$ cat config.mk
export PLATFORM = asap7
export DESIGN_NAME = ahb_apb_bridge_p_flat
export DESIGN_NICKNAME = d
export VERILOG_FILES = /design/src/rtl/ahb_apb_bridge_p_if.sv /design/src/rtl/ahb_apb_bridge_p.sv /design/src/flat_wrapper.sv
export SDC_FILE = /design/constraint.sdc
export NUM_CORES = 1
export LEC_CHECK = 0
export BUFFER_PORTS_ARGS = -buffer_cell BUFx2_ASAP7_75t_R
export CELL_PAD_IN_SITES_DETAIL_PLACEMENT = 0
export CELL_PAD_IN_SITES_GLOBAL_PLACEMENT = 1
export CORE_MARGIN = 1
export CORE_UTILIZATION = 34
export CORNER = TC
export DETAILED_ROUTE_END_ITERATION = 16
export PLACE_DENSITY_LB_ADDON = 0.1
export SKIP_CTS_REPAIR_TIMING = 1
export SLEW_MARGIN = 20
export SYNTH_ARGS = -nofsm -noshare
export SYNTH_HDL_FRONTEND = slang
export SYNTH_SLANG_ARGS = --single-unit
$ cat constraint.sdc
# times in ps, capacitances in fF
create_clock -name HCLK -period 295 [get_ports HCLK]
set_input_delay 29.5 -clock HCLK [delete_from_list [all_inputs] [get_ports HCLK]]
set_output_delay 29.5 -clock HCLK [all_outputs]
set_load 1 [all_outputs]
$ cat src/rtl/ahb_apb_bridge_p_if.sv
// AHB-Lite slave / APB4 master bus bundle for ahb_apb_bridge_p.
// The "slave" modport is the bridge's view. It receives AHB and drives APB.
// The "master" modport is the environment's view. It drives AHB and answers APB.
interface ahb_apb_bridge_p_if #(
  parameter int NUM_SLOTS  = 16,
  parameter int ADDR_WIDTH = 32
);
  // AHB side
  logic                  HSEL;
  logic [ADDR_WIDTH-1:0] HADDR;
  logic [1:0]            HTRANS;
  logic                  HWRITE;
  logic [2:0]            HSIZE;
  logic [31:0]           HWDATA;
  logic                  HREADYIN;
  logic                  HREADYOUT;
  logic                  HRESP;
  logic [31:0]           HRDATA;
  // APB side
  logic [NUM_SLOTS-1:0]  PSEL;
  logic [ADDR_WIDTH-1:0] PADDR;
  logic                  PWRITE;
  logic                  PENABLE;
  logic [31:0]           PWDATA;
  logic [3:0]            PSTRB;
  logic [31:0]           PRDATA;
  logic                  PREADY;
  logic                  PSLVERR;

  modport slave (
    input  HSEL, HADDR, HTRANS, HWRITE, HSIZE, HWDATA, HREADYIN,
    input  PRDATA, PREADY, PSLVERR,
    output HREADYOUT, HRESP, HRDATA,
    output PSEL, PADDR, PWRITE, PENABLE, PWDATA, PSTRB
  );

  modport master (
    output HSEL, HADDR, HTRANS, HWRITE, HSIZE, HWDATA, HREADYIN,
    output PRDATA, PREADY, PSLVERR,
    input  HREADYOUT, HRESP, HRDATA,
    input  PSEL, PADDR, PWRITE, PENABLE, PWDATA, PSTRB
  );
endinterface

$ cat src/rtl/ahb_apb_bridge_p.sv
// AHB-Lite to APB4 bridge with slot decode and a two-cycle AHB error response.
// Optional feature: define AHB_APB_BRIDGE_P_TIMEOUT_EN to enable the ACCESS-phase
// timeout. When it is enabled and PREADY stays low for TIMEOUT_CYCLES cycles,
// the bridge abandons the APB transfer and returns an AHB error.
module ahb_apb_bridge_p #(
  parameter int NUM_SLOTS      = 16,
  parameter int SLOT_LSB       = 24,
  parameter int ADDR_WIDTH     = 32,
  parameter int TIMEOUT_CYCLES = 255
) (
  input  logic                 HCLK,
  input  logic                 HRESETN,
  ahb_apb_bridge_p_if.slave    bus
);

  typedef enum logic [2:0] {
    ST_IDLE   = 3'd0,
    ST_SETUP  = 3'd1,
    ST_ACCESS = 3'd2,
    ST_ERR1   = 3'd3,
    ST_ERR2   = 3'd4
  } state_t;

  state_t                state_q, state_d;
  logic [ADDR_WIDTH-1:0] paddr_q, paddr_d;
  logic                  pwrite_q, pwrite_d;
  logic [3:0]            slot_q, slot_d;
  logic [3:0]            pstrb_q, pstrb_d;
  logic [31:0]           pwdata_q, pwdata_d;

  // Control outputs from the FSM output process
  logic hreadyout;
  logic hresp;
  logic psel_en;
  logic penable;

  // Transfer-request decode
  logic       accept;
  logic [3:0] haddr_slot;
  logic       slot_ok;
  logic       timeout_hit;
  logic [3:0] strb_calc;

  assign haddr_slot = bus.HADDR[SLOT_LSB+3:SLOT_LSB];
  assign slot_ok    = ({1'b0, haddr_slot} < 5'(NUM_SLOTS));
  // A new transfer is accepted only when the bridge is ready this cycle.
  // That happens in IDLE, in ERR2, and in an ACCESS cycle that completes OK.
  assign accept     = bus.HSEL & bus.HREADYIN & bus.HTRANS[1] & hreadyout;

`ifdef AHB_APB_BRIDGE_P_TIMEOUT_EN
  logic [15:0] tmo_cnt_q, tmo_cnt_d;

  // The counter holds the number of ACCESS cycles already spent waiting.
  // The limit is reached on the last permitted cycle.
  assign timeout_hit = (tmo_cnt_q == 16'(TIMEOUT_CYCLES - 1));

  // Count ACCESS cycles. Restart whenever a new transfer enters SETUP.
  always_comb begin
    tmo_cnt_d = tmo_cnt_q;
    if (state_d == ST_SETUP)
      tmo_cnt_d = 16'd0;
    else if (state_q == ST_ACCESS)
      tmo_cnt_d = tmo_cnt_q + 16'd1;
  end

  // Timeout counter register
  always_ff @(posedge HCLK or negedge HRESETN) begin
    if (!HRESETN) tmo_cnt_q <= 16'd0;
    else          tmo_cnt_q <= tmo_cnt_d;
  end
`else
  assign timeout_hit = 1'b0;
`endif

  // Byte strobes for the captured transfer. Reads never assert strobes.
  always_comb begin
    strb_calc = 4'b0000;
    if (bus.HWRITE) begin
      case (bus.HSIZE)
        3'd0:    strb_calc = 4'b0001 << bus.HADDR[1:0];
        3'd1:    strb_calc = 4'b0011 << {bus.HADDR[1], 1'b0};
        default: strb_calc = 4'b1111;
      endcase
    end
  end

  // FSM state register
  always_ff @(posedge HCLK or negedge HRESETN) begin
    if (!HRESETN) state_q <= ST_IDLE;
    else          state_q <= state_d;
  end

  // FSM next-state logic
  always_comb begin
    state_d = state_q;
    case (state_q)
      ST_IDLE, ST_ERR2: begin
        if (accept) state_d = slot_ok ? ST_SETUP : ST_ERR1;
        else        state_d = ST_IDLE;
      end
      ST_SETUP:  state_d = ST_ACCESS;
      ST_ACCESS: begin
        if (bus.PREADY) begin
          if (bus.PSLVERR)  state_d = ST_ERR1;
          else if (accept)  state_d = slot_ok ? ST_SETUP : ST_ERR1;
          else              state_d = ST_IDLE;
        end else if (timeout_hit) begin
          state_d = ST_ERR1;
        end
      end
      ST_ERR1:   state_d = ST_ERR2;
      default:   state_d = ST_IDLE;
    endcase
  end

  // FSM outputs. HREADYOUT completes an OK ACCESS in the same cycle.
  always_comb begin
    hreadyout = 1'b1;
    hresp     = 1'b0;
    psel_en   = 1'b0;
    penable   = 1'b0;
    case (state_q)
      ST_SETUP: begin
        hreadyout = 1'b0;
        psel_en   = 1'b1;
      end
      ST_ACCESS: begin
        psel_en   = 1'b1;
        penable   = 1'b1;
        hreadyout = bus.PREADY & ~bus.PSLVERR;
      end
      ST_ERR1: begin
        hresp     = 1'b1;
        hreadyout = 1'b0;
      end
      ST_ERR2: begin
        hresp     = 1'b1;
        hreadyout = 1'b1;
      end
      default: ;
    endcase
  end

  // Address-phase capture on acceptance. Write data is captured at the end of SETUP.
  always_comb begin
    paddr_d  = paddr_q;
    pwrite_d = pwrite_q;
    slot_d   = slot_q;
    pstrb_d  = pstrb_q;
    pwdata_d = pwdata_q;
    if (accept) begin
      paddr_d  = bus.HADDR;
      pwrite_d = bus.HWRITE;
      slot_d   = haddr_slot;
      pstrb_d  = strb_calc;
    end
    if (state_q == ST_SETUP)
      pwdata_d = bus.HWDATA;
  end

  // APB datapath registers
  always_ff @(posedge HCLK or negedge HRESETN) begin
    if (!HRESETN) begin
      paddr_q  <= '0;
      pwrite_q <= 1'b0;
      slot_q   <= 4'd0;
      pstrb_q  <= 4'b0000;
      pwdata_q <= 32'd0;
    end else begin
      paddr_q  <= paddr_d;
      pwrite_q <= pwrite_d;
      slot_q   <= slot_d;
      pstrb_q  <= pstrb_d;
      pwdata_q <= pwdata_d;
    end
  end

  // One-hot slot select, active only while an APB transfer is in flight
  logic [NUM_SLOTS-1:0] psel_vec;
  for (genvar gi = 0; gi < NUM_SLOTS; gi++) begin : g_psel
    assign psel_vec[gi] = psel_en & (slot_q == 4'(gi));
  end

  assign bus.PSEL      = psel_vec;
  assign bus.PENABLE   = penable;
  assign bus.PADDR     = paddr_q;
  assign bus.PWRITE    = pwrite_q;
  assign bus.PSTRB     = pstrb_q;
  // In SETUP the write data passes straight through. After SETUP it comes from the register.
  assign bus.PWDATA    = (state_q == ST_SETUP) ? bus.HWDATA : pwdata_q;
  assign bus.HREADYOUT = hreadyout;
  assign bus.HRESP     = hresp;
  assign bus.HRDATA    = bus.PRDATA;

endmodule

$ cat src/flat_wrapper.sv
// flat-port wrapper written by rule: the top's interface ports become plain ports
module ahb_apb_bridge_p_flat 
#(
  parameter int NUM_SLOTS      = 16,
  parameter int SLOT_LSB       = 24,
  parameter int ADDR_WIDTH     = 32,
  parameter int TIMEOUT_CYCLES = 255
)
  (HCLK, HRESETN, bus_HSEL, bus_HADDR, bus_HTRANS, bus_HWRITE, bus_HSIZE, bus_HWDATA, bus_HREADYIN, bus_PRDATA, bus_PREADY, bus_PSLVERR, bus_HREADYOUT, bus_HRESP, bus_HRDATA, bus_PSEL, bus_PADDR, bus_PWRITE, bus_PENABLE, bus_PWDATA, bus_PSTRB);
  ahb_apb_bridge_p_if #(.NUM_SLOTS(NUM_SLOTS), .ADDR_WIDTH(ADDR_WIDTH)) bus_i ();
  input  logic HCLK;
  input  logic HRESETN;
  input wire logic [$bits(bus_i.HSEL)-1:0] bus_HSEL;
  input wire logic [$bits(bus_i.HADDR)-1:0] bus_HADDR;
  input wire logic [$bits(bus_i.HTRANS)-1:0] bus_HTRANS;
  input wire logic [$bits(bus_i.HWRITE)-1:0] bus_HWRITE;
  input wire logic [$bits(bus_i.HSIZE)-1:0] bus_HSIZE;
  input wire logic [$bits(bus_i.HWDATA)-1:0] bus_HWDATA;
  input wire logic [$bits(bus_i.HREADYIN)-1:0] bus_HREADYIN;
  input wire logic [$bits(bus_i.PRDATA)-1:0] bus_PRDATA;
  input wire logic [$bits(bus_i.PREADY)-1:0] bus_PREADY;
  input wire logic [$bits(bus_i.PSLVERR)-1:0] bus_PSLVERR;
  output wire logic [$bits(bus_i.HREADYOUT)-1:0] bus_HREADYOUT;
  output wire logic [$bits(bus_i.HRESP)-1:0] bus_HRESP;
  output wire logic [$bits(bus_i.HRDATA)-1:0] bus_HRDATA;
  output wire logic [$bits(bus_i.PSEL)-1:0] bus_PSEL;
  output wire logic [$bits(bus_i.PADDR)-1:0] bus_PADDR;
  output wire logic [$bits(bus_i.PWRITE)-1:0] bus_PWRITE;
  output wire logic [$bits(bus_i.PENABLE)-1:0] bus_PENABLE;
  output wire logic [$bits(bus_i.PWDATA)-1:0] bus_PWDATA;
  output wire logic [$bits(bus_i.PSTRB)-1:0] bus_PSTRB;
  assign bus_i.HSEL = bus_HSEL;
  assign bus_i.HADDR = bus_HADDR;
  assign bus_i.HTRANS = bus_HTRANS;
  assign bus_i.HWRITE = bus_HWRITE;
  assign bus_i.HSIZE = bus_HSIZE;
  assign bus_i.HWDATA = bus_HWDATA;
  assign bus_i.HREADYIN = bus_HREADYIN;
  assign bus_i.PRDATA = bus_PRDATA;
  assign bus_i.PREADY = bus_PREADY;
  assign bus_i.PSLVERR = bus_PSLVERR;
  assign bus_HREADYOUT = bus_i.HREADYOUT;
  assign bus_HRESP = bus_i.HRESP;
  assign bus_HRDATA = bus_i.HRDATA;
  assign bus_PSEL = bus_i.PSEL;
  assign bus_PADDR = bus_i.PADDR;
  assign bus_PWRITE = bus_i.PWRITE;
  assign bus_PENABLE = bus_i.PENABLE;
  assign bus_PWDATA = bus_i.PWDATA;
  assign bus_PSTRB = bus_i.PSTRB;
  ahb_apb_bridge_p #(.NUM_SLOTS(NUM_SLOTS), .SLOT_LSB(SLOT_LSB), .ADDR_WIDTH(ADDR_WIDTH), .TIMEOUT_CYCLES(TIMEOUT_CYCLES)) u_core (.HCLK(HCLK), .HRESETN(HRESETN), .bus(bus_i));
endmodule
# Word level (Yosys, flattened, before mapping)
# Cells that the tools add are included.
[word_totals] register_bits=76 input_bits=108 out_inout_bits=120 elab_cells=68
[classes] eq_ne=21 shift=2 muxes=11 bitwise=21 n_reduce_logical=7
[op_table] op="4-bit == test, second input constant" count=8
[op_table] op="32-bit two-way mux" count=1
[op_table] op="1-bit AND" count=20
[op_table] op="4-bit by 3-bit == test with 1-bit output, second input constant" count=4
[op_table] op="3-bit one-hot mux with 4 select lines" count=1
[op_table] op="4-bit by 2-bit == test with 1-bit output, second input constant" count=2
[op_table] op="4-bit one-hot mux with 2 select lines" count=1
[op_table] op="2-bit OR reduction" count=4
[op_table] op="3-bit by 1-bit == test with 1-bit output, second input constant" count=2
[op_table] op="3-bit by 2-bit == test with 1-bit output, second input constant" count=2
[op_table] op="3-bit zero test" count=2
[op_table] op="3-bit two-way mux" count=2
[op_table] op="4-bit by 1-bit == test with 1-bit output, second input constant" count=1
[op_table] op="4-bit zero test" count=1
[op_table] op="1-bit two-way mux" count=4
[op_table] op="4-bit two-way mux" count=1
[op_table] op="1-bit by 2-bit << shifter with 4-bit output, first input constant" count=1
[op_table] op="2-bit by 2-bit << shifter with 4-bit output, first input constant" count=1
[op_table] op="3-bit == test, second input constant" count=1
[op_table] op="2-bit inequality test, second input constant" count=1
[op_table] op="1-bit one-hot mux with 2 select lines" count=1
[op_table] op="1-bit inverter" count=1

# Logic depth before layout (Yosys ltp)
# Gate-level depths: netlist of run 1.
[logic_depth] word_depth=8 depth_mapped=7

# Worst setup path after synthesis of run 1
# No wires, ideal clock.
[synth_path] kind="flip-flop to output port" startpoint="register u_core.state_q[1]" endpoint="output bus_PWDATA[10]" arrival_ps=218.7 required_ps=265.5 path_slack_ps=46.8 path_stages_with_launch=7 n_path_buf=2 cell_sequence="DFFASRHQNx1 > INVx1 > OR3x1 > BUFx3 > BUFx3 > NAND2x1 > OA21x2"
[synth_via] elab_chain_cells=2
[synth_lines] item="from (decl)" line="ahb_apb_bridge_p.sv:24" rtl="state_t state_q, state_d;"
[synth_lines] item="from (signal assigned)" line="ahb_apb_bridge_p.sv:90" rtl="else state_q <= state_d;"
[synth_lines] item="3-bit by 1-bit == test with 1-bit output" line="ahb_apb_bridge_p.sv:190" rtl="assign bus.PWDATA = (state_q == ST_SETUP) ? bus.HWDATA : pwdata_q;"
[synth_lines] item="32-bit two-way mux" line="ahb_apb_bridge_p.sv:190"
[synth_lines] item="to (decl)" line="flat_wrapper.sv:30" rtl="output wire logic [$bits(bus_i.PWDATA)-1:0] bus_PWDATA;"
# Every way passes these cells.

# Worst setup path after layout of run 1
[layout_path] startpoint="register u_core.state_q[2]" endpoint="output bus_PWDATA[21]"
# Same word-level chain as after synthesis.

==> metrics.md, run 1 <==
| Metric | Value |
|---|---|
| Status | `finished, violations left` |
| Failing checks | `negative setup slack` |
| Slew at the pin closest to its max-slew limit | `~98 ps` |
| Sink Count | `72` |
| Setup TNS | `-788.4 ps` |
| Multi-input logic area | `17.86 sq um` |
| Full die area | `slightly above 200 sq um` |
| Core area | `between 100 and 150 sq um` |
| Wire per inst | `~1.6 um` |
| Vias per std cell | `5.543` |
| Peak VDD IR | `approximately 0.0036 V` |
| Simple-gate share of the synthesized area | `17.87%` |
| H-tree lvl count | `3` |
| Initial DRC count | `67` |
| Cell row count | `44` |
| Hold_ws | `between 4 and 5 ps` |
| R2R cell count | `8` |
| Final #Nets | `slightly below 800` |
| Critical path arrival | `roughly 290 ps` |
| Skew final | `3.325 ps` |
| Worst-path fanout max | `8` |
| Ys Warns | `1` |
| Tot Pwr | `between 1.5 and 2 mW` |
| Post-Route WL | `1193 um` |
| Initial Utilization | `a little over a third` |
| Post-DP HPWL | `842.4 um` |
| Largest net degree at the start of global routing | `49` |
| Crit. End Element | `output pin` |
| Area Growth Syn to Fin | `50.90%` |
| Vias in the first global route | `3558` |
| Share of the clock period used by the worst path | `107.6%` |
| Worst Path Buf+Inv | `4` |
| Seq/Total Area, Yosys | `between 50% and 60%` |
| Peak Freq | `approximately 3200 MHz` |
| Worst-Skew Late Latency | `62 ps` |
| Power density over cell area | `around 20000 nW/um^2` |
| CTS root buffer | `BUFx4` |
| Reg2reg start | `u_core.state_q[0]$_DFFE_PN0P_` |
| Final Slew Violations | `0` |
| DRC violations left | `0` |
| Final cell count without fillers | `762` |
| Die X | `14.23 um` |
| Die height | `14.23 um` |
| Reg-to-reg critical path endpoint | `u_core.bus.PADDR[9]$_DFFE_PN0P_` |
| IO Port Bufs | `roughly 160` |
| Via Count | `between 4k and 5k` |
| Setup CP Type | `reg -> out` |
| Placed cells | `632` |
| Critical-path top delay cell | `DFFASRHQNx1` |
| Synth cell types | `18` |
| Min Tclk post-route | `317.4 ps` |
| Final hold violation count | `0` |
| Setup WS post-layout | `-22.41 ps` |
| First drt pass iteration count | `4` |
| Flop2flop setup slack | `between 1.5 and 2 ps` |
| CP peak stage delay | `65 ps` |
| Share of cells above drive strength 1 | `58.90%` |
| CTS tree | `built` |
| Setup Viol. Count Final | `49` |
| Inserted Clock Buffers | `9` |
| Pleak | `between 50 and 60 nW` |
| Remaining global-route overflow | `0` |
| Xor-xnor portion of the synthesized cell area | `less than 1%` |
| First-pass GRT wire length | `between 1500 and 2000 um` |
| Clock slew at reported path FFs | `23 ps` |
| Worst path top cell family by delay | `buffers and inverters` |
| Fill count | `just over 800` |
| Synth top area cells | `DFFASRHQNx1, OA21x2, NAND2x1` |
| Worst Path Required | `between 200 and 300 ps` |
| I/O pins | `228` |
| Maxcap violations | `0` |
| Antenna diodes | `0` |
| Post-route ant nets | `0` |
| Unrepaired setup endpoints after global routing | `yes` |
| Mapped Cells | `353` |
| Clock Path Buffers | `2` |
| Placer's final routability congestion estimate | `roughly 0.54` |
| Pre-CTS setup slack | `approximately 33 ps` |
| CP cell instances | `INVx2, OR3x2, BUFx6f, BUFx12f, NAND2x1, OA21x2, BUFx2` |
| Main combinational cell family by area after synthesis | `simple AND/OR/NAND/NOR gates` |
| HP Class | `in -> async` |
| Critical Path Start Type | `flop` |
| Mapped cell area | `a little over 50 sq um` |
| Avg Synthesized Cell Area | `between 0.1 and 0.15 sq um` |
| Worst relative slew slack | `just under 70%` |
| Yosys top cell by area | `DFFASRHQNx1` |
| Area share of the largest cell type after synthesis | `a little over half` |
| Reg area | `approximately 27 sq um` |
| Compound-gate portion of the synthesized area | `between 10% and 20%` |
| #FFs+latches synth | `between 70 and 80` |
| GR Util All Layers | `~6.7%` |
| Adder-Cell Fraction of Synth Area | `0%` |
[worst reg2reg max path: stages, from the launching register on]
cell	delay (ps)
DFFASRHQNx1	69
BUFx3	28
BUFx3	19
BUFx3	17
AND2x2	19
OR2x2	23
OAI21x1	18
BUFx12	40
OA21x2	43
[sequential cells by signal, summed over array words and instances, names as in the netlist]
name and cells:
u_core.bus.PSTRB 4, u_core.state_q 3, u_core.bus.PWRITE 1, u_core.pwdata_q 32, u_core.slot_q 3, u_core.bus.PADDR 29
[worst max-delay path by stage]
| stage | cells past startpoint | end | slack (ps) | startpoint |
|---|---|---|---|---|
| floorplan | 6 | bus_PWDATA[10] | 47 | u_core.state_q[1]$_DFFE_PN0P_ |
| global placement | 5 | u_core.bus.PADDR[14]$_DFFE_PN0P_ | 34 | u_core.state_q[0]$_DFFE_PN0P_ |
| detailed placement | 5 | bus_PWDATA[23] | 33 | u_core.state_q[0]$_DFFE_PN0P_ |
| CTS | 5 | bus_PWDATA[27] | -40 | u_core.state_q[0]$_DFFE_PN0P_ |
| global route | 7 | bus_PWDATA[21] | -37 | u_core.state_q[2]$_DFFE_PN0P_ |
| finish | 7 | bus_PWDATA[21] | -22 | u_core.state_q[2]$_DFFE_PN0P_ |
[per-stage QoR]
| stage | util, % | instance area, sq um |
|---|---|---|
| 2_1_floorplan | - | 53.95 |
| 3_3_place_gp | 45.21 | 65.26 |
| 3_5_place_dp | 45.21 | 65.26 |
| 4_1_cts | 46.43 | 67.02 |
| 5_1_grt | 53.15 | 76.72 |
| 6_report | 53.15 | 76.72 |
[layout by cell type (no fill, tap or decap)]
master | netlist | routed
OAI21x1 | 1 | 1
BUFx4f | 2 | 2
BUFx3 | 8 | 34
BUFx12 | 0 | 1
OR2x2 | 3 | 3
BUFx2 | 38 | 242
AND3x1 | 19 | 19
XOR2x2 | 1 | 1
AND2x2 | 7 | 7
INVx2 | 0 | 2
BUFx4 | 0 | 10
BUFx6f | 3 | 3
TIEHIx1 | 1 | 72
OA21x2 | 71 | 71
DFFASRHQNx1 | 72 | 72
INVx3 | 0 | 4
BUFx8 | 0 | 3
INVx1 | 43 | 40
OR3x2 | 0 | 1
AND4x2 | 0 | 4
AO21x1 | 10 | 9
AND4x1 | 5 | 1
NAND2x1 | 65 | 60
NAND2x2 | 0 | 5
INVx5 | 0 | 1
BUFx12f | 0 | 2
NOR2x1 | 3 | 3
AO21x2 | 0 | 1
[area by class of cell]
class / count / area share [%]
clock buffer: 12 / 1.881
clock inverter: 4 / 0.4181
inverter: 43 / 2.528
multi-input combinational: 186 / 23.28
sequential: 72 / 35.58
tap: 88 / 3.345
tie: 72 / 4.105
timing repair buffer: 285 / 28.87
[power breakdown]
part           switching [mW]  internal (mW)  total, mW
clock network           0.103         0.0947      0.198
registers              0.0911          0.493      0.584
logic                   0.300          0.430      0.730
total                   0.495           1.02       1.51
[layer usage]
layer / part of all wire (%) / wire (um) / up-vias / track usage, %
M5: 7.3 / 87 / 14 / 4.288
M2: 36 / 426 / 2173 / 13.93
M6: 0.17 / 2 / 0 / 0.2292
M3: 45 / 533 / 254 / 11.51
M4: 12 / 142 / 144 / 3.749
M1: - / - / 1639 / -
M7: 0 / 0 / - / 0
[cell families after synthesis]
group	after synthesis
xor+xnor	1
buf+inv	94
flops	72
compound gates	82
other cells	1
simple gates	103
[cell usage after synthesis]
cell and n:
BUFx6f 3, INVx1 43, AND3x1 19, NOR2x1 3, AND2x2 7, OR3x1 1, XOR2x2 1, NAND2x1 65
BUFx2 38, TIEHIx1 1, BUFx3 8, OR2x2 3, OA21x2 71, AO21x1 10, OAI21x1 1, DFFASRHQNx1 72
BUFx4f 2, AND4x1 5
No activity file was read; power rests on OpenSTA's default activity.
==> run 2: changes to the inputs <==
Settings changed: CORE_ASPECT_RATIO set to 1.5.
==> run 2 against run 1 <==
Net effect: the flow still finishes with violations (negative setup slack); via count down 0.92%; first-iteration DRC count increased by 70%; non-clock buffer count shrank 12; total power grew 3.2%; utilization fell by 0.56 points; sequential power about the same; critical endpoint is now bus_PWDATA[15]; combinational power increased by 6.0%; largest cell class unchanged; critical path depth stayed put.
==> metrics.md, run 2 (synthesis results as in run 1) <==
| Metric | Value |
|---|---|
| Slew at the pin closest to its max-slew limit | `114.7 ps (was 97.95 ps)` |
| Unrepaired setup endpoints after global routing | `yes (unchanged)` |
| HP Class | `in -> reg (was in -> async)` |
| CTS root buffer | `BUFx4 (unchanged)` |
| Worst-Skew Late Latency | `62 ps (about the same)` |
| Setup WS post-layout | `-22.64 ps (was -22.41 ps)` |
| Worst Path Buf+Inv | `4 (unchanged)` |
| CP most frequent cell | `BUFx6f` |
| Critical path arrival | `288 ps (about the same)` |
| Worst Path Required | `266 ps (about the same)` |
| Via Count | `4185 (was 4224)` |
| Initial DRC count | `114 (was 67)` |
| Failing checks | `negative setup slack (unchanged)` |
| First-pass GRT wire length | `1733 um (was 1687 um)` |
| Top reg by flops | `u_core.pwdata_q (unchanged)` |
| Area Growth Syn to Fin | `52.63% (was 50.90%)` |
| Inserted Clock Buffers | `9 (unchanged)` |
| Share of cells above drive strength 1 | `58.76% (was 58.90%)` |
| Placer's final routability congestion estimate | `0.5425 (was 0.5399)` |
| CTS tree | `built (unchanged)` |
| Vias in the first global route | `3544 (was 3558)` |
| Reg2reg start | `u_core.state_q[1]$_DFFE_PN0P_ (was u_core.state_q[0]$_DFFE_PN0P_)` |
| Crit. Startpoint | `u_core.state_q[2]$_DFFE_PN0P_ (unchanged)` |
| Die X | `11.98 um (was 14.23 um)` |
| Die height | `16.98 um (was 14.23 um)` |
| Cell row count | `55 (was 44)` |
| Maxcap violations | `0 (unchanged)` |
| Post-route ant nets | `0 (unchanged)` |
| Initial Utilization | `34.46% (was 35.22%)` |
| Wire per inst | `1.579 um (was 1.566 um)` |
| Sink Count | `72 (unchanged)` |
| Final hold violation count | `0 (unchanged)` |
| Status | `finished, violations left (unchanged)` |
| Vias per std cell | `5.421 (was 5.543)` |
| Setup CP Type | `reg -> out (unchanged)` |
| Hold path start | `bus_PSLVERR` |
| Internal power | `1.047 mW (was 1.018 mW)` |
| Setup Viol. Count Final | `51 (was 49)` |
| Commonest non-fill, non-tap cell in the layout | `BUFx2 (unchanged)` |
| Worst path top cell family by delay | `buffers and inverters (unchanged)` |
| Pre-CTS setup slack | `28.81 ps (was 33.00 ps)` |
| Final Slew Violations | `0 (unchanged)` |
| Largest register FFs | `32 (unchanged)` |
| Core area | `147.6 sq um (was 144.3 sq um)` |
| Logic pwr share | `49.6% (was 48.3%)` |
| Critical path depth in cells | `7 (unchanged)` |
| H-tree lvl count | `3 (unchanged)` |
| Share of the clock period used by the worst path | `107.7% (was 107.6%)` |
| Pleak | `60.57 nW (was 58.59 nW)` |
| Peak Freq | `3148 MHz (was 3150 MHz)` |
| Clock slew at reported path FFs | `23 ps (about the same)` |
| Worst-path fanout max | `5 (was 8)` |
| Most frequent cells in the layout | `BUFx2, DFFASRHQNx1, TIEHIx1, OA21x2, NAND2x1 (unchanged)` |
| Hold_ws | `3.067 ps (was 4.208 ps)` |
| Critical-path top delay cell | `DFFASRHQNx1 (unchanged)` |
| Seq pwr share | `37.6% (was 38.6%)` |
| Worst relative slew slack | `64.17% (was 69.39%)` |
| Largest net degree at the start of global routing | `46 (was 49)` |
| Net switching power | `0.5144 mW (was 0.4948 mW)` |
| Post-DP HPWL | `872.7 um (was 842.4 um)` |
| Crit. End Element | `output pin (unchanged)` |
| IO Port Bufs | `162 (unchanged)` |
| I/O pins | `228 (unchanged)` |
| Switching Share | `32.95% (was 32.71%)` |
| GR Util All Layers | `6.668% (was 6.722%)` |
| Min-Delay Path Depth | `3` |
| Critical Path Start Type | `flop (unchanged)` |
| Post-Route WL | `1219 um (was 1193 um)` |
| CP peak stage delay | `66 ps (was 65 ps)` |
| Layout Utilization | `52.59% (was 53.15%)` |
| Power density over cell area | `20120 nW/um^2 (was 19720 nW/um^2)` |
| Final #Nets | `765 (was 777)` |
| Antenna diodes | `0 (unchanged)` |
| First drt pass iteration count | `4 (unchanged)` |
| DRC violations left | `0 (unchanged)` |
| Fill count | `835 (was 816)` |
| CP cell instances | `INVx2, OR3x2, BUFx6f, BUFx6f, NAND2x1, OA21x2, BUFx2 (was INVx2, OR3x2, BUFx6f, BUFx12f, NAND2x1, OA21x2, BUFx2)` |
| Full die area | `203.4 sq um (was 202.4 sq um)` |
| R2R cell count | `7 (was 8)` |
| Remaining global-route overflow | `0 (unchanged)` |
| Clock power share | `12.8% (was 13.1%)` |
| Peak VDD IR | `0.007018 V (was 0.003583 V)` |
| Skew final | `3.509 ps (was 3.325 ps)` |
| Min Tclk post-route | `317.6 ps (was 317.4 ps)` |
| Clock Path Buffers | `2 (unchanged)` |
run 2: cell types whose count changed in the layout (fill, tap and decap cells not counted), sizes merged:
cell	before	now
INV	47	48
BUF	297	284
run 2: worst paths after layout:
kind,endpoint,slack (ps)
worst max-delay path,bus_PWDATA[15],-23
worst min-delay path,u_core.state_q[0]$_DFFE_PN0P_,3
worst max register to register,u_core.bus.PADDR[18]$_DFFE_PN0P_,-1
worst min register to register,u_core.pwdata_q[19]$_DFF_PN0_,66
max in group asynchronous,u_core.pwdata_q[11]$_DFF_PN0_,195
min in group asynchronous,u_core.pwdata_q[26]$_DFF_PN0_,8
run 2: power groups by stage:
stage / clock (mW) / sequential (mW) / combinational, mW
after CTS: 0.206 / 0.582 / 0.660
final: 0.200 / 0.587 / 0.774
after detailed placement: 0 / 0.591 / 0.658
after floorplan: 0 / 0.573 / 0.452
after global routing: 0.213 / 0.597 / 0.815
after global placement: 0 / 0.590 / 0.655
run 2: worst min-delay path, stage by stage:
cell and delay (ps):
BUFx2 17, AO21x1 19, AND3x1 16
run 2: stage by stage:
| step | std cells | power (mW) | TNS (ps) | cell area [sq um] |
|---|---|---|---|---|
| detailed placement | 653 | 1.249 | 0 | 65.81 |
| floorplan | 424 | 1.024 | 0 | 53.95 |
| global route | 772 | 1.625 | -1421 | 77.59 |
| global placement | 653 | 1.245 | 0 | 65.81 |
| finish | 772 | 1.561 | -900.2 | 77.59 |
| CTS | 669 | 1.448 | -1720 | 67.59 |
run 2: routing by layer:
| metal | track usage [%] | share of wire [%] | wire length [um] |
|---|---|---|---|
| M6 | 0.2150 | 0.16 | 2 |
| M3 | 11.90 | 49 | 603 |
| M4 | 2.926 | 8.3 | 101 |
| M7 | 0 | 0 | 0 |
| M2 | 13.56 | 35 | 428 |
| M5 | 4.769 | 6.8 | 83 |
run 2: layout make-up:
class / instances / area, sq um / share of cell area, %
clock inverters: 5 / 0.4520 / 0.5825
clock buffers: 11 / 1.327 / 1.710
inverters: 43 / 1.925 / 2.480
tie cells: 72 / 3.149 / 4.059
repair buffers: 273 / 22.10 / 28.49
multi-input cells: 186 / 18.14 / 23.37
flip-flops and latches: 72 / 27.29 / 35.17
well taps: 110 / 3.208 / 4.134
==> run 3: changes to the inputs <==
Settings changed: CORE_UTILIZATION 34 to 35, CTS_BUF_LIST set to BUFx2_ASAP7_75t_R.
==> run 3 against run 2 <==
Net effect: the run still ends with negative setup slack unresolved; hold slack better by 3.8 ps; via count up 2.0%; die area down 2.5%; critical endpoint is now bus_PSEL[2].
==> metrics.md, run 3 (synthesis results as in run 1) <==
| Metric | Value |
|---|---|
| Status | `finished, violations left (unchanged)` |
| Failing checks | `negative setup slack (unchanged)` |
| Final hold violation count | `0 (unchanged)` |
| Setup CP Type | `reg -> out (unchanged)` |
| Clock Path Buffers | `2 (unchanged)` |
| Final cell count without fillers | `807 (was 772)` |
| Post-DP HPWL | `881.3 um (was 872.7 um)` |
| Skew final | `5.822 ps (was 3.509 ps)` |
| Full die area | `198.4 sq um (was 203.4 sq um)` |
| Pleak | `58.13 nW (was 60.57 nW)` |
| First-pass GRT wire length | `1712 um (was 1733 um)` |
| Initial Utilization | `35.68% (was 34.46%)` |
| Worst Path Buf+Inv | `2 (was 4)` |
| Layout Utilization | `54.75% (was 52.59%)` |
| Power density over cell area | `18470 nW/um^2 (was 20120 nW/um^2)` |
| Peak Freq | `3050 MHz (was 3148 MHz)` |
| CTS root buffer | `BUFx2 (was BUFx4)` |
| I/O pins | `228 (unchanged)` |
| DRC violations left | `0 (unchanged)` |
| Setup Viol. Count Final | `48 (was 51)` |
| Placer's final routability congestion estimate | `0.5609 (was 0.5425)` |
| Sink Count | `72 (unchanged)` |
| Reg2reg start | `u_core.state_q[0]$_DFFE_PN0P_ (was u_core.state_q[1]$_DFFE_PN0P_)` |
| Min Tclk post-route | `327.9 ps (was 317.6 ps)` |
| Pre-CTS setup slack | `29.24 ps (was 28.81 ps)` |
| Top reg by flops | `u_core.pwdata_q (unchanged)` |
| Post-route ant nets | `0 (unchanged)` |
| Critical path arrival | `298 ps (was 288 ps)` |
| Inserted Clock Buffers | `9 (unchanged)` |
| Final Slew Violations | `0 (unchanged)` |
| Commonest non-fill, non-tap cell in the layout | `BUFx2 (unchanged)` |
| Peak VDD IR | `0.005106 V (was 0.007018 V)` |
| Placed cells | `653 (unchanged)` |
| CP most frequent cell | `BUFx3 (was BUFx6f)` |
| Worst path top cell family by delay | `flip-flops (was buffers and inverters)` |
| Clock slew at reported path FFs | `35 ps (was 23 ps)` |
| Reg area | `27.29 sq um (unchanged)` |
| Largest net degree at the start of global routing | `45 (was 46)` |
| H-tree lvl count | `3 (unchanged)` |
| Most frequent cells in the layout | `BUFx2, DFFASRHQNx1, TIEHIx1, OA21x2, NAND2x1 (unchanged)` |
| Share of cells above drive strength 1 | `59.66% (was 58.76%)` |
| Maxcap violations | `0 (unchanged)` |
| Vias in the first global route | `3492 (was 3544)` |
| Flop2flop setup slack | `29 ps (was -1 ps)` |
| Post-Route WL | `1221 um (was 1219 um)` |
| Core area | `142.5 sq um (was 147.6 sq um)` |
| Worst-Skew Late Latency | `64 ps (was 62 ps)` |
| IO Port Bufs | `162 (unchanged)` |
| Area Growth Syn to Fin | `53.46% (was 52.63%)` |
| Slew at the pin closest to its max-slew limit | `116.1 ps (was 114.7 ps)` |
| Crit. End Element | `output pin (unchanged)` |
| Initial DRC count | `75 (was 114)` |
| Die X | `11.84 um (was 11.98 um)` |
| First drt pass iteration count | `4 (unchanged)` |
| Final #Nets | `802 (was 765)` |
| Hold path start | `bus_HADDR[1] (was bus_PSLVERR)` |
| Unrepaired setup endpoints after global routing | `yes (unchanged)` |
| Largest register FFs | `32 (unchanged)` |
| Setup TNS | `-1413 ps (was -900.2 ps)` |
| Vias per std cell | `5.287 (was 5.421)` |
| Critical-path top delay cell | `DFFASRHQNx1 (unchanged)` |
| Worst relative slew slack | `63.73% (was 64.17%)` |
| Crit. Startpoint | `u_core.state_q[0]$_DFFE_PN0P_ (was u_core.state_q[2]$_DFFE_PN0P_)` |
| Setup WS post-layout | `-32.86 ps (was -22.64 ps)` |
| Worst Path Required | `266 ps (about the same)` |
| Antenna diodes | `0 (unchanged)` |
| GR Util All Layers | `6.856% (was 6.668%)` |
| Multi-input logic area | `17.61 sq um (was 18.14 sq um)` |
| CP cell instances | `BUFx3, XOR2x2, AND4x2, AND3x1, BUFx3 (was INVx2, OR3x2, BUFx6f, BUFx6f, NAND2x1, OA21x2, BUFx2)` |
| CP peak stage delay | `77 ps (was 66 ps)` |
| Die height | `16.76 um (was 16.98 um)` |
| Remaining global-route overflow | `0 (unchanged)` |
| CTS tree | `built (unchanged)` |
| HP Class | `in -> reg (unchanged)` |
| Worst-path fanout max | `4 (was 5)` |
| Wire per inst | `1.513 um (was 1.579 um)` |
| Share of the clock period used by the worst path | `111.1% (was 107.7%)` |
| Cell row count | `54 (was 55)` |
| Fill count | `831 (was 835)` |
| Critical Path Start Type | `flop (unchanged)` |
| Via Count | `4267 (was 4185)` |
==> run 3: cell types whose count changed in the layout (fill, tap and decap cells not counted), sizes merged <==
cell  delta
BUF     +36
INV      +1
==> run 3: through the flow <==
stage	total power, mW	hold WS [ps]	instance area, sq um
after floorplan	1.024	8.337	53.95
after global placement	1.245	56.71	65.81
after detailed placement	1.249	56.90	65.81
after CTS	1.390	-25.56	66.98
after global routing	1.501	2.524	78.02
final	1.441	6.832	78.02
==> run 3: report_power, final <==
group	total (mW)	internal [mW]	switching (mW)
registers	0.580	0.491	0.0883
clock network	0.145	0.0418	0.103
logic	0.716	0.417	0.299
total	1.44	0.950	0.491
==> run 3: final timing paths <==
| check | to | cells past startpoint |
|---|---|---|
| worst max register to register | u_core.bus.PADDR[4]$_DFFE_PN0P_ | 6 |
| max in group asynchronous | u_core.pwdata_q[7]$_DFF_PN0_ | 4 |
| worst max-delay path | bus_PSEL[2] | 5 |
| worst min-delay path | u_core.bus.PADDR[1]$_DFFE_PN0P_ | 4 |
| min in group asynchronous | u_core.pwdata_q[28]$_DFF_PN0_ | 4 |
| worst min register to register | u_core.pwdata_q[14]$_DFF_PN0_ | 2 |
==> run 3: cell type report <==
class	instances	share of cell area (%)
clock buffers	10	0.9344
flip-flops and latches	72	34.98
tie cells	72	4.037
well taps	108	4.037
repair buffers	310	30.41
multi-input cells	186	22.58
clock inverters	6	0.5606
inverters	43	2.467
==> run 3: worst register-to-register path: cells and delay by family (launching register included) <==
family,cells,stage delay (ps)
AOI/OAI and AO/OA,2,68
buffers and inverters,2,64
DFF,1,77
and+or+nand+nor,2,43
==> run 3: per-layer routing <==
metal  vias up  wire (um)  track usage (%)
M1        1689          -                -
M2        2193        410            13.52
M3         244        571            12.25
M4         119        152            4.616
M5          22         83            3.640
M6           0          4           0.3925
M7           -          0                0
